File: src/rtl/mod12_load_arb.sv
// Two-requester round-robin arbiter that hands a shared mod-12 load/run counter to one
// requester at a time, reporting completion and illegal load values.
module mod12_load_arb (
  input  logic       clk,
  input  logic       rst,
  input  logic       req0,
  input  logic       req1,
  input  logic [3:0] in0,
  input  logic [3:0] in1,
  input  logic [3:0] len0,
  input  logic [3:0] len1,
  output logic [1:0] gnt,
  output logic [3:0] q,
  output logic       busy,
  output logic       done,
  output logic       err
);

  localparam logic [1:0] IDLE = 2'd0;
  localparam logic [1:0] LOAD = 2'd1;
  localparam logic [1:0] RUN  = 2'd2;
  localparam logic [1:0] DONE = 2'd3;

  localparam logic [3:0] Q_MAX = 4'd11;

  logic [1:0] state;
  logic [1:0] state_nxt;
  logic [1:0] gnt_nxt;
  logic [3:0] q_nxt;
  logic [3:0] remaining;
  logic [3:0] remaining_nxt;
  logic       err_flag;
  logic       err_flag_nxt;
  logic       last;
  logic       last_nxt;

  logic       pick1;
  logic       owner_req;
  logic [3:0] sel_in;
  logic [3:0] sel_len;
  logic [3:0] q_inc;

  // last == 1 means requester 1 was granted most recently, so a tie goes to requester 0.
  assign pick1     = req1 & (~req0 | ~last);
  assign owner_req = gnt[1] ? req1 : req0;
  assign sel_in    = gnt[1] ? in1  : in0;
  assign sel_len   = gnt[1] ? len1 : len0;
  assign q_inc     = (q == Q_MAX) ? 4'd0 : q + 4'd1;

  assign busy = (state != IDLE);
  assign done = (state == DONE);
  assign err  = done & err_flag;

  always_comb begin
    state_nxt     = state;
    gnt_nxt       = gnt;
    q_nxt         = q;
    remaining_nxt = remaining;
    err_flag_nxt  = err_flag;
    last_nxt      = last;

    case (state)
      IDLE: begin
        if (req0 | req1) begin
          gnt_nxt   = pick1 ? 2'b10 : 2'b01;
          state_nxt = LOAD;
        end
      end

      LOAD: begin
        if (!owner_req) begin
          state_nxt    = IDLE;
          gnt_nxt      = 2'b00;
          err_flag_nxt = 1'b0;
        end else begin
          if (sel_in > Q_MAX) begin
            q_nxt        = 4'd0;
            err_flag_nxt = 1'b1;
          end else begin
            q_nxt        = sel_in;
            err_flag_nxt = 1'b0;
          end
          remaining_nxt = sel_len;
          // A zero-length run finishes straight away with q left at the loaded value.
          if (sel_len == 4'd0) begin
            state_nxt = DONE;
            last_nxt  = gnt[1];
          end else begin
            state_nxt = RUN;
          end
        end
      end

      RUN: begin
        if (!owner_req) begin
          state_nxt    = IDLE;
          gnt_nxt      = 2'b00;
          err_flag_nxt = 1'b0;
        end else begin
          q_nxt         = q_inc;
          remaining_nxt = remaining - 4'd1;
          if (remaining == 4'd1) begin
            state_nxt = DONE;
            last_nxt  = gnt[1];
          end
        end
      end

      DONE: begin
        state_nxt    = IDLE;
        gnt_nxt      = 2'b00;
        err_flag_nxt = 1'b0;
      end

      default: begin
        state_nxt = IDLE;
        gnt_nxt   = 2'b00;
      end
    endcase
  end

  always_ff @(posedge clk or negedge rst) begin
    if (!rst) begin
      state     <= IDLE;
      gnt       <= 2'b00;
      q         <= 4'd0;
      remaining <= 4'd0;
      err_flag  <= 1'b0;
      last      <= 1'b1;
    end else begin
      state     <= state_nxt;
      gnt       <= gnt_nxt;
      q         <= q_nxt;
      remaining <= remaining_nxt;
      err_flag  <= err_flag_nxt;
      last      <= last_nxt;
    end
  end

endmodule

File: config.mk
export PLATFORM = ihp-sg13g2
export DESIGN_NAME = mod12_load_arb
export DESIGN_NICKNAME = d
export VERILOG_FILES = /design/src/rtl/mod12_load_arb.sv
export SDC_FILE = /design/constraint.sdc
export NUM_CORES = 1
export LEC_CHECK = 0
export BUFFER_PORTS_ARGS = -buffer_cell sg13g2_buf_2
export CORE_AREA = 20 20 83 86
export CTS_BUF_LIST = sg13g2_buf_16
export DETAILED_ROUTE_END_ITERATION = 12
export DIE_AREA = 0 0 103 106
export PLACE_DENSITY = 0.79
export SLEW_MARGIN = 10
export SYNTH_ARGS = -nofsm -noshare
export SYNTH_HDL_FRONTEND = slang
export SYNTH_SLANG_ARGS = --single-unit
export TNS_END_PERCENT = 50
File: constraint.sdc
create_clock -name clk -period 1.5 [get_ports clk]
set_clock_uncertainty 0.15 [all_clocks]
set_input_delay 0.3 -clock clk [delete_from_list [all_inputs] [get_ports clk]]
set_output_delay 0.3 -clock clk [all_outputs]
set_load 0.1 [all_outputs]
# Word-level counts from Yosys, hierarchy flattened
# Cells that the tools add are included.
totals:
  reg_bits: 14
  in_bits: 20
  word_cells: 69
op_classes:
  n_mux: 30
  n_reduce_logical: 11
  eq_ne: 13
  n_bitwise: 6
  n_addsub: 2
  order_cmp: 1
op_table:
  columns: ["operator", "n"]
  rows:
  - ["2-to-1 mux 4 bit", 8]
  - ["case mux 4 bit (2 select lines)", 2]
  - ["2-to-1 mux 2 bit", 7]
  - ["inequality test 2 bit (second input constant)", 7]
  - ["2-to-1 mux 1 bit", 9]
  - ["case mux 2 bit (4 select lines)", 1]
  - ["case mux 2 bit (3 select lines)", 1]
  - ["AND reduction 2 bit", 3]
  - ["AND reduction 5 bit", 1]
  - ["adder 4 x 1 -> 4 bit (second input constant)", 1]
  - ["== test 2 bit (second input constant)", 2]
  - ["== test 4 x 1 -> 1 bit (second input constant)", 1]
  - ["== test 4 bit (second input constant)", 1]
  - ["> comparator 4 bit (second input constant)", 1]
  - ["zero test 4 bit", 1]
  - ["nonzero test 2 bit", 2]
  - ["subtractor 4 x 1 -> 4 bit (second input constant)", 1]
  - ["inequality test 3 bit (second input constant)", 1]
  - ["case mux 1 bit (3 select lines)", 1]
  - ["AND reduction 3 bit", 1]
  - ["nonzero test 3 bit", 1]
  - ["AND 1 bit", 2]
  - ["== test 2 x 1 -> 1 bit (second input constant)", 1]
  - ["zero test 2 bit", 1]
  - ["other kinds (4)", 6]

# Longest topological paths before layout
# Gate-level depths: netlist of the first run.
logic_depth:
  word_depth: 6
  depth_mapped: 5

# Worst setup path after synthesis of the first run
# No wires, ideal clock.
synth_timing:
  path_type: "register to output"
  start: "reg state[0]"
  end: "out err"
  arrival_ns: 1.221
  required_ns: 1.050
  path_stages_with_launch: 4
  slack_ns: -0.171
  cell_sequence: "dfrbpq_1 buf_1 and2_1 and2_1"
synth_via:
  elab_chain_len: 2
synth_rtl:
  columns: ["element", "line", "rtl"]
  rows:
  - ["start: declaration", "26", "logic [1:0] state;"]
  - ["start signal: assignment", "131", "state <= state_nxt;"]
  - ["== test 2 bit", "51", "assign done = (state == DONE);"]
  - ["net done", "15", "output logic done,"]
  - ["AND 1 bit", "52", "assign err = done & err_flag;"]
  - ["end: declaration", "16", "output logic err"]
# The timed path passes the listed nets, and every way through them passes these cells.

# Worst setup path in the final report of the first run
layout_timing:
  start: "reg state[1]"
  end: "out err"
layout_via:
  elab_chain_len: 2
layout_rtl:
  columns: ["element", "line"]
  rows:
  - ["== test 2 bit", "51"]
  - ["AND 1 bit", "52"]
# No other way between the ends.

==> metrics.md, run 1 <==
| Metric | Value |
|---|---|
| Cell type with the largest total area after synthesis | sg13g2_dfrbpq_1 |
| Pwr Total | 2.18 mW |
| RSZ-0062 raised after global routing | no |
| 1st-iter DRT viols | 54 |
| Leakage component of the power | 111 nW |
| Net switching power of the design | 0.853 mW |
| Antenna-violating nets left | 0 |
| Number of standard cells after synthesis | 125 |
| Placement Rows | 16 |
| Required time at the endpoint of the critical path | 1.05 ns |
| Vias in the first global route | 1064 |
| Kind of path behind the tightest hold check | flop to flop |
| Gate power share | 0.437 |
| Number of gates given a new drive strength after cts | 0 |
| Last weighted congestion value of the routability-driven placer | 0.566 |
| Min setup slack post-route | 0.203 ns |
| Depth of the worst hold-timing path | 2 |
| Internal Power | 1.33 mW |
| Clock Pin Slew Worst Setup and Hold Paths | 0.02 ns |
| Fraction of power spent switching nets | 0.391 |
| Final Hold Violating Endpoints | 0 |
| Transition time at the pin with the least slew margin | 0.267 ns |
| Ranking of synthesized cells by instance count | sg13g2_o21ai_1 (17), sg13g2_dfrbpq_1 (14), sg13g2_nand2_1 (9) |
| Post-Synthesis Net Count | 145 |
| Root Buffer Master | sg13g2_buf_16 |
| Number of buffers created by CTS | 3 |
| Kind of end point of the critical path | primary output |
| Pre-CTS WS | 0.236 ns |
| Setup Buffers After CTS | 0 |
| Total half-perimeter wirelength after legalization and detailed placement | 3.17 mm |
| Number of primary I/O pins | 29 |
| Tap Count | 0 |
| Average via count per standard cell | 6.32 |
| GRT Total Usage | 0.0530 |
| Result of the run | finished clean |
| Fraction of final layout cells sized beyond drive strength 1 | 0.233 |
| Routed length on Metal3 | 1.79 mm |
| Routed Metal4 length | 76 µm |
| Most frequent cell after synthesis | sg13g2_o21ai_1 |
| Mean area per synthesized cell | 14.3 µm² |
| Clk sinks | 14 |
| Die area | 10900 µm² |
| Synthesized cell area | 1790 µm² |
| Final antenna diode count | 0 |
| Post-synthesis cell type count | 30 |
| Wire length of the first global-routing pass | 6.33 mm |
| Placed cell area | 2050 µm² |
| Routed length per instance | 24.6 µm |
| Clock share of power | 0.178 |
| Via total after detailed routing | 1005 |
| Core region area | 3770 µm² |
| Reg power frac | 0.385 |
| Initial Util | 0.473 |
| Worst-path fanout max | 8 |
| Initial antenna violation count | 0 |
| Fraction of synthesized cell area taken by the top area cell type | 0.384 |
| Final period demand of the worst path | 1.30 ns |
| Area of all placed cells without fillers | 2190 µm² |
| TritonCTS clock tree | built |
| Peak supply drop | 5.08 mV |
| Cell types occupying the most area after synthesis | sg13g2_dfrbpq_1 (38%), sg13g2_o21ai_1 (8.6%), sg13g2_mux2_1 (5.1%), sg13g2_nand2_1 (3.7%), sg13g2_a22oi_1 (3.6%) |
| Primary FF master, synth | sg13g2_dfrbpq_1 |
| Pwr dens | 997 nW/µm² |
| Tightest hold margin | 0.160 ns |
| # setup viols final | 0 |
| Depth of the worst register-to-register path | 5 |
| Path type of the worst setup path | flop to primary output |
| Remaining Overflow, GRT | 0 |
| Routed length on Metal2 | 2.04 mm |
| Startpoint types | flop |
| Routed wire length | 3.91 mm |
| Number of buffer cells added on primary ports | 28 |
| Count of pins over their slew limit | 0 |
| H-Tree Depth | 1 |
| Yosys warning total | 1 |
| Max capacitance violation total | 0 |
| Pin count of the biggest net entering global routing | 9 |
| Seq cells post-synth | 14 |
| Pins over their fanout limit | 0 |
| Number of buffers added to fix hold violations after cts | 0 |
| Syn-to-layout area delta | 22.7% |
| WP data arrival | 0.85 ns |
| Maximum clock rate | 771 MHz |
| DIE HEIGHT | 106 µm |
| Initial DRT Pass Iterations | 4 |
| Part of the cycle the worst path needs | 0.865 |
| Maximum number of buffers from clock root to sink | 2 |
| Worst rel slew slack | 0.894 |
| Sequential cell area fraction in the yosys report | 0.384 |
| Total DRC errors in the routed layout | 0 |
| Width of the chip | 103 µm |
| Post-Route Setup TNS | 0 ns |
| Insertion delay of the later-clocked pin in the worst-skew pair | 0.12 ns |
| Net total in the final layout | 181 |
==> stage by stage <==
| stage | instances | utilization |
|---|---|---|
| 2_1_floorplan | 125 | - |
| 6_report | 159 | 0.580 |
| 4_1_cts | 159 | 0.580 |
| 3_5_place_dp | 156 | 0.544 |
| 5_1_grt | 159 | 0.580 |
| 3_3_place_gp | 156 | 0.544 |
==> state kept, by name (all words and copies together) (netlist names) <==
register,flops
q,4
gnt,2
last,1
state,2
remaining,4
err_flag,1
==> worst paths after layout <==
kind | slack [ns] | endpoint | from
max | 0.20 | err | state[1]
min | 0.16 | gnt[0] | gnt[0]
max reg2reg | 0.27 | remaining[3] | state[1]
min reg2reg | 0.16 | gnt[0] | gnt[0]
max in group asynchronous | 0.63 | gnt[1] | rst
min in group asynchronous | 0.27 | q[2] | rst
==> kinds of logic (layout without fill, tap and decap cells) <==
family,after synthesis,count (layout),share of synthesized area
and+or+nand+nor,55,55,0.293
AOI/OAI and AO/OA,34,34,0.192
buffers and inverters,15,49,0.0610
DFF,14,14,0.384
muxes,6,6,0.0620
xor gates and xnor gates,1,1,0.00813
==> critical path: stages (launching register included) <==
cell	delay, ns
sg13g2_dfrbpq_1	0.26
sg13g2_and2_2	0.15
sg13g2_and2_2	0.10
sg13g2_buf_2	0.21
==> cell type report <==
cell class              count  area, µm²
flip-flops and latches     14        686
inverters                   9       54.4
clock buffers               3        136
multi-input cells          96        994
fillers                   218       1580
repair buffers             37        319
==> per-layer routing <==
layer,up-vias,track usage,share of wire
Metal1,527,-,-
Metal4,0,0,0.019
Metal2,457,0.133,0.52
Metal3,21,0.0859,0.46
Metal5,-,0,0
==> layout by cell type, fill, tap and decap left out <==
cell type        Yosys  layout
sg13g2_nor2b_1       3       3
sg13g2_and2_2        0       2
sg13g2_nor2_1        7       7
sg13g2_buf_1         3       9
sg13g2_o21ai_1      17      17
sg13g2_inv_4         1       1
sg13g2_buf_2         2      28
sg13g2_and3_1        2       2
sg13g2_xor2_1        1       1
sg13g2_nand2_1       9       9
sg13g2_a21o_1        2       2
sg13g2_a21oi_1       6       6
sg13g2_nand2b_1      5       5
sg13g2_or3_1         1       1
sg13g2_a221oi_1      3       3
sg13g2_nand4_1       2       2
sg13g2_mux2_2        1       1
sg13g2_nand3_1       2       2
sg13g2_dfrbpq_1     14      14
sg13g2_nor2b_2       1       1
sg13g2_nand2_2       1       1
sg13g2_or2_1         2       2
sg13g2_a22oi_1       6       6
sg13g2_nor3_1        5       5
sg13g2_mux2_1        5       5
sg13g2_nand3b_1      4       4
sg13g2_and2_1        5       3
sg13g2_inv_1         8       8
sg13g2_and4_1        2       2
sg13g2_nor4_1        4       4
sg13g2_buf_16        0       3
==> power by group through the flow <==
stage	sequential (mW)	combinational, mW	clock (mW)
4_1_cts	0.842	0.953	0.395
2_1_floorplan	0.976	0.606	0
3_5_place_dp	0.845	0.949	0
6_report	0.840	0.954	0.389
3_3_place_gp	0.835	0.931	0
5_1_grt	0.863	1.03	0.406
Note: power is estimated with default switching activity, not from simulation.
==> run 2, diff against run 1 <==
--- a/constraint.sdc
+++ b/constraint.sdc
@@ -3,3 +3,3 @@
 set_input_delay 0.3 -clock clk [delete_from_list [all_inputs] [get_ports clk]]
 set_output_delay 0.3 -clock clk [all_outputs]
-set_load 0.1 [all_outputs]
+set_load 0.005 [all_outputs]
==> metrics.md, run 2 (synthesized netlist as in run 1, its figures left out) <==
| Metric | Value |
|---|---|
| Internal Power | 1.33 mW (about the same) |
| Final antenna diode count | 0 (unchanged) |
| Syn-to-layout area delta | 22.9% |
| Max capacitance violation total | 0 (unchanged) |
| Last weighted congestion value of the routability-driven placer | 0.570 (+0.65%) |
| Final Hold Violating Endpoints | 0 (unchanged) |
| Wire length of the first global-routing pass | 6.26 mm (-1.1%) |
| Startpoint types | flop |
| Routed wire length | 4.04 mm (+3.5%) |
| Transition time at the pin with the least slew margin | 0.209 ns (-0.0579 ns) |
| Die area | 10900 µm² (unchanged) |
| Average via count per standard cell | 6.83 (+8.0%) |
| Initial antenna violation count | 0 (unchanged) |
| Area of all placed cells without fillers | 2190 µm² (+0.17%) |
| Source of the worst hold timing path | gnt[0] |
| Required time at the endpoint of the critical path | 1.35 ns (+0.30 ns) |
| Fraction of final layout cells sized beyond drive strength 1 | 0.219 (-0.0140) |
| RSZ-0062 raised after global routing | no |
| Remaining Overflow, GRT | 0 (unchanged) |
| GRT Total Usage | 0.0525 (-0.000482) |
| Registers with the most flip-flops | q x4, remaining x4 |
| Worst setup path endpoint | remaining[1] |
| Path type of the worst setup path | flop to flop |
| Total half-perimeter wirelength after legalization and detailed placement | 3.24 mm (+2.2%) |
| Number of primary I/O pins | 29 (unchanged) |
| Clock Pin Slew Worst Setup and Hold Paths | 0.02 ns (about the same) |
| Reg power frac | 0.437 (+0.052) |
| Leakage component of the power | 114 nW (+3.2%) |
| Net switching power of the design | 0.587 mW (-31%) |
| Number of buffers created by CTS | 3 (unchanged) |
| Pwr Total | 1.92 mW (-12%) |
| Count of pins over their slew limit | 0 (unchanged) |
| Width of the chip | 103 µm (unchanged) |
| Result of the run | finished clean |
| Commonest non-fill, non-tap cells in the layout | sg13g2_buf_2 (28), sg13g2_o21ai_1 (17), sg13g2_dfrbpq_1 (14) |
| Placed Cells incl. Taps | 157 (+0.64%) |
| # setup viols final | 0 (unchanged) |
| Number of buffer cells added on primary ports | 28 (unchanged) |
| H-Tree Depth | 1 (unchanged) |
| Kind of path behind the tightest hold check | flop to flop |
| Worst rel slew slack | 0.917 (+0.0231) |
| Most common cell after layout, fill and taps aside | sg13g2_buf_2 |
| Placement Rows | 16 (unchanged) |
| Initial DRT Pass Iterations | 4 (unchanged) |
| Pin count of the biggest net entering global routing | 9 (unchanged) |
| Gate power share | 0.356 (-0.081) |
| Final period demand of the worst path | 1.35 ns (+0.0525 ns) |
| Antenna-violating nets left | 0 (unchanged) |
| Pins over their fanout limit | 0 (unchanged) |
| Placed cell area | 2060 µm² (+0.18%) |
| Maximum number of buffers from clock root to sink | 2 (unchanged) |
| Clock share of power | 0.207 (+0.029) |
| Total DRC errors in the routed layout | 0 (unchanged) |
| 1st-iter DRT viols | 76 (+41%) |
| Vias in the first global route | 1004 (-5.6%) |
| Post-Route Setup TNS | 0 ns (unchanged) |
| Kind of end point of the critical path | flop |
| Net total in the final layout | 182 (+0.55%) |
| Total of fill cells in the finished design | 205 (-6.0%) |
| Via total after detailed routing | 1092 (+8.7%) |
| Part of the cycle the worst path needs | 0.900 (+0.0350) |
| Final non-filler cell total | 160 (+0.63%) |
| Number of gates given a new drive strength after cts | 0 (unchanged) |
| TritonCTS clock tree | built |
| Insertion delay of the later-clocked pin in the worst-skew pair | 0.12 ns (about the same) |
| Fraction of power spent switching nets | 0.306 (-0.0844) |
| Worst-path fanout max | 8 (unchanged) |
| DIE HEIGHT | 106 µm (unchanged) |
| WP data arrival | 1.20 ns (+0.35 ns) |
| Reg2reg end | remaining[1] |
| Root Buffer Master | sg13g2_buf_16 |
| Finished Core Util | 0.581 (+0.000962) |
| Reg2Reg Launch Point | gnt[1] |
| Initial Util | 0.473 (unchanged) |
| Depth of the worst register-to-register path | 5 (unchanged) |
| Peak supply drop | 3.25 mV (-36%) |
| Number of buffers added to fix hold violations after cts | 0 (unchanged) |
| Reg2reg setup slack | 0.15 ns (-0.12 ns) |
| Maximum clock rate | 741 MHz (-3.9%) |
| Launch point of the worst path | gnt[1] |
| Pwr dens | 873 nW/µm² (-12%) |
| Clk sinks | 14 (unchanged) |
| Routed length per instance | 25.3 µm (+2.8%) |
| Core region area | 3770 µm² (unchanged) |
| Setup Buffers After CTS | 0 (unchanged) |
| Tap Count | 0 (unchanged) |
-- run 2: cell types whose count changed in the layout (fill, tap and decap cells not counted), sizes merged --
cell	previous run	this run
buf	40	41
-- run 2: area by class of cell --
| class | instances | area [µm²] | area share |
|---|---|---|---|
| flip-flops and latches | 14 | 686 | 0.313 |
| multi-input cells | 96 | 991 | 0.452 |
| repair buffers | 38 | 327 | 0.149 |
| inverters | 9 | 54.4 | 0.0248 |
| clock buffers | 3 | 136 | 0.0620 |
-- run 2: worst max-delay path: stages, from the launching register on --
cell and delay, ns:
sg13g2_dfrbpq_1 0.29, sg13g2_mux2_2 0.20, sg13g2_nand2_2 0.14, sg13g2_buf_1 0.19
sg13g2_nor3_1 0.16, sg13g2_nand2b_1 0.10
-- run 2: worst min-delay path by stage --
| stage | end | cells past startpoint | slack, ns |
|---|---|---|---|
| 6_report | gnt[0] | 2 | 0.16 |
| 4_1_cts | gnt[0] | 2 | 0.15 |
| 2_1_floorplan | gnt[0] | 2 | 0.13 |
| 3_3_place_gp | gnt[0] | 2 | 0.15 |
| 5_1_grt | gnt[0] | 2 | 0.18 |
| 3_5_place_dp | gnt[0] | 2 | 0.15 |
-- run 2: metrics by stage --
step	hold WS, ns	worst slack (ns)
after floorplan	0.131	0.411
after global placement	0.150	0.199
after detailed placement	0.149	0.138
after CTS	0.154	0.164
after global routing	0.176	0.104
final	0.156	0.150
-- run 2: power by group through the flow --
stage	Clock, mW	Combinational, mW	Sequential, mW
2_1_floorplan	0	0.482	0.801
3_3_place_gp	0	0.640	0.837
3_5_place_dp	0	0.659	0.844
4_1_cts	0.402	0.674	0.840
5_1_grt	0.415	0.743	0.858
6_report	0.397	0.681	0.837
-- run 2: per-layer routing --
layer   vias up  global-route usage  routed length (µm)
Metal5        -                   0                  16
Metal4        4                   0                 229
Metal3       66              0.0675                1520
Metal2      491               0.156                2280
Metal1      531                   -                   -
==> run 3, diff against run 2 <==
Settings changed: ABC_AREA set to 1, PLACE_DENSITY 0.79 to 0.77.
==> metrics.md, run 3 <==
| Metric | Value |
|---|---|
| Kind of end point of the critical path | flop |
| Sequential cell area fraction in the yosys report | 0.404 (+0.0197) |
| DIE HEIGHT | 106 µm (unchanged) |
| CP max stage cell | sg13g2_o21ai_1 |
| Mean area per synthesized cell | 12.6 µm² (-12%) |
| Clock Pin Slew Worst Setup and Hold Paths | 0.02 ns (about the same) |
| Post-Synthesis Net Count | 155 (+6.9%) |
| Yosys warning total | 1 (unchanged) |
| Wire length of the first global-routing pass | 5.75 mm (-8.2%) |
| Clk sinks | 14 (unchanged) |
| Pins over their fanout limit | 0 (unchanged) |
| Pin count of the biggest net entering global routing | 9 (unchanged) |
| Worst-path fanout max | 7 (-1) |
| Root Buffer Master | sg13g2_buf_16 |
| WP data arrival | 1.10 ns (-0.10 ns) |
| Launch point of the worst path | req0 |
| Registers with the most flip-flops | q x4, remaining x4 |
| Cell type with the largest total area after synthesis | sg13g2_dfrbpq_1 |
| Tightest hold margin | 0.135 ns (-0.0205 ns) |
| Kind of path behind the tightest hold check | flop to flop |
| Antenna-violating nets left | 0 (unchanged) |
| 1st-iter DRT viols | 40 (-47%) |
| Initial antenna violation count | 0 (unchanged) |
| Vias in the first global route | 966 (-3.8%) |
| Width of the chip | 103 µm (unchanged) |
| Remaining Overflow, GRT | 0 (unchanged) |
| Startpoint types | input port |
| Cell types occupying the most area after synthesis | sg13g2_dfrbpq_1 (40%), sg13g2_nand2_1 (18%), sg13g2_o21ai_1 (8.5%), sg13g2_nor2_1 (5.6%), sg13g2_inv_1 (4.8%) |
| RSZ-0062 raised after global routing | no |
| Max incr delay on CP | 0.18 ns (-0.11 ns) |
| TritonCTS clock tree | built |
| Synthesized cell area | 1700 µm² (-4.9%) |
| Primary FF master, synth | sg13g2_dfrbpq_1 |
| Placed cell area | 1940 µm² (-5.6%) |
| Fraction of synthesized cell area taken by the top area cell type | 0.404 (+0.0197) |
| Ordered cell list for the critical path | buf_2, inv_1, o21ai_1, o21ai_1, buf_1, inv_2, nor2b_2, o21ai_1 |
| Number of buffers added to fix hold violations after cts | 0 (unchanged) |
| Average via count per standard cell | 5.49 (-20%) |
| Core region area | 3770 µm² (unchanged) |
| Top cell by count, worst path | sg13g2_o21ai_1 |
| Reg2Reg Launch Point | gnt[1] |
| Number of primary I/O pins | 29 (unchanged) |
| Placement Rows | 16 (unchanged) |
| Maximum number of buffers from clock root to sink | 2 (unchanged) |
| Max capacitance violation total | 0 (unchanged) |
| Maximum clock rate | 794 MHz (+7.2%) |
| Final antenna diode count | 0 (unchanged) |
| Pwr Total | 1.95 mW (+1.7%) |
| Finished Core Util | 0.550 (-0.0308) |
| Number of gates given a new drive strength after cts | 0 (unchanged) |
| Transition time at the pin with the least slew margin | 0.214 ns (+0.00529 ns) |
| Tap Count | 0 (unchanged) |
| Setup Buffers After CTS | 0 (unchanged) |
| H-Tree Depth | 1 (unchanged) |
| Die area | 10900 µm² (unchanged) |
| Peak supply drop | 4.22 mV (+30%) |
| Leakage component of the power | 113 nW (-0.97%) |
| Post-Route Setup TNS | 0 ns (unchanged) |
| Number of standard cells after synthesis | 135 (+8.0%) |
| Number of buffer cells added on primary ports | 28 (unchanged) |
| Post-synthesis cell type count | 26 (-13%) |
| Part of the cycle the worst path needs | 0.840 (-0.0601) |
| Path type of the worst setup path | input port to flop |
| Final period demand of the worst path | 1.26 ns (-0.0902 ns) |
| Ranking of synthesized cells by instance count | sg13g2_nand2_1 (41), sg13g2_o21ai_1 (16), sg13g2_inv_1 (15) |
| Insertion delay of the later-clocked pin in the worst-skew pair | 0.12 ns (about the same) |
| Area of all placed cells without fillers | 2080 µm² (-5.3%) |
| Required time at the endpoint of the critical path | 1.34 ns (about the same) |
| GRT Total Usage | 0.0477 (-0.00482) |
| Result of the run | finished clean |
| Worst rel slew slack | 0.915 (-0.00211) |
| Seq cells post-synth | 14 (unchanged) |
| FF+latch area | 686 µm² (unchanged) |
| Syn-to-layout area delta | 22.3% |
| Most common cell after layout, fill and taps aside | sg13g2_nand2_1 |
| Initial DRT Pass Iterations | 4 (unchanged) |
| Initial Util | 0.450 (-0.0231) |
| Commonest non-fill, non-tap cells in the layout | sg13g2_nand2_1 (41), sg13g2_buf_2 (28), sg13g2_o21ai_1 (16) |
| Pwr dens | 938 nW/µm² (+7.4%) |
| Total DRC errors in the routed layout | 0 (unchanged) |
| Number of buffers created by CTS | 3 (unchanged) |
| Net total in the final layout | 190 (+4.4%) |
| Last weighted congestion value of the routability-driven placer | 0.587 (+3.0%) |
| Via total after detailed routing | 922 (-16%) |
| Total of fill cells in the finished design | 242 (+18%) |
| # setup viols final | 0 (unchanged) |
| Count of pins over their slew limit | 0 (unchanged) |
| Routed length per instance | 20.4 µm (-19%) |
| Area of combinational cells with multiple inputs | 847 µm² (-14%) |
| Fraction of final layout cells sized beyond drive strength 1 | 0.220 (+0.00149) |
| Total half-perimeter wirelength after legalization and detailed placement | 2.88 mm (-11%) |
| Final Hold Violating Endpoints | 0 (unchanged) |
| Most frequent cell after synthesis | sg13g2_nand2_1 |
| Source of the worst hold timing path | last |
| Routed wire length | 3.43 mm (-15%) |
## run 3: changes by cell type after synthesis, sizes merged, moves of 4 or more
cell,previous run,this run
nand2,10,42
inv,9,18
nor2,7,14
a22oi,6,1
and2,5,0
mux2,6,2
nand2b,5,1
nor4,4,0
## run 3: cells by family after synthesis
group           synth area share
flops                      0.404
mux                       0.0214
xor+xnor                  0.0171
simple gates               0.326
compound gates             0.135
buf+inv                   0.0972
## run 3: per-layer routing
metal | GRT usage | wire [µm] | vias to the layer above
Metal1 | - | - | 506
Metal2 | 0.114 | 1640 | 402
Metal3 | 0.0803 | 1730 | 14
Metal4 | 0.000920 | 63 | 0
Metal5 | 0 | 0 | -
## run 3: final timing paths
check                      slack (ns)           end  cells past startpoint
setup / recovery                 0.24        gnt[0]                      8
hold / removal                   0.14          last                      2
setup reg to reg                 0.26      state[0]                      8
hold reg to reg                  0.14          last                      2
max in group asynchronous        0.64          q[2]                      2
min in group asynchronous        0.28  remaining[1]                      1
## run 3: critical path, delay by kind of cell
family                 cells  cell delay, ns
AOI/OAI and AO/OA          3            0.43
buffers and inverters      4            0.34
and+or+nand+nor            1            0.04
## run 3: per-stage QoR
step                      std cells  worst slack [ns]
final                           168             0.240
after global routing            168            0.0900
after CTS                       168             0.234
after detailed placement        165             0.148
after global placement          165             0.199
after floorplan                 135             0.392
## run 3: area by class of cell
class,instances,area share
clock buffers,3,0.0655
multi-input cells,99,0.408
flip-flops and latches,14,0.330
inverters,18,0.0533
repair buffers,34,0.143
## run 3: power by group
part           internal [mW]  total [mW]  switching (mW)
sequential             0.758       0.856          0.0979
combinational          0.289       0.698           0.409
clock                  0.291       0.394           0.102
total                   1.34        1.95           0.610
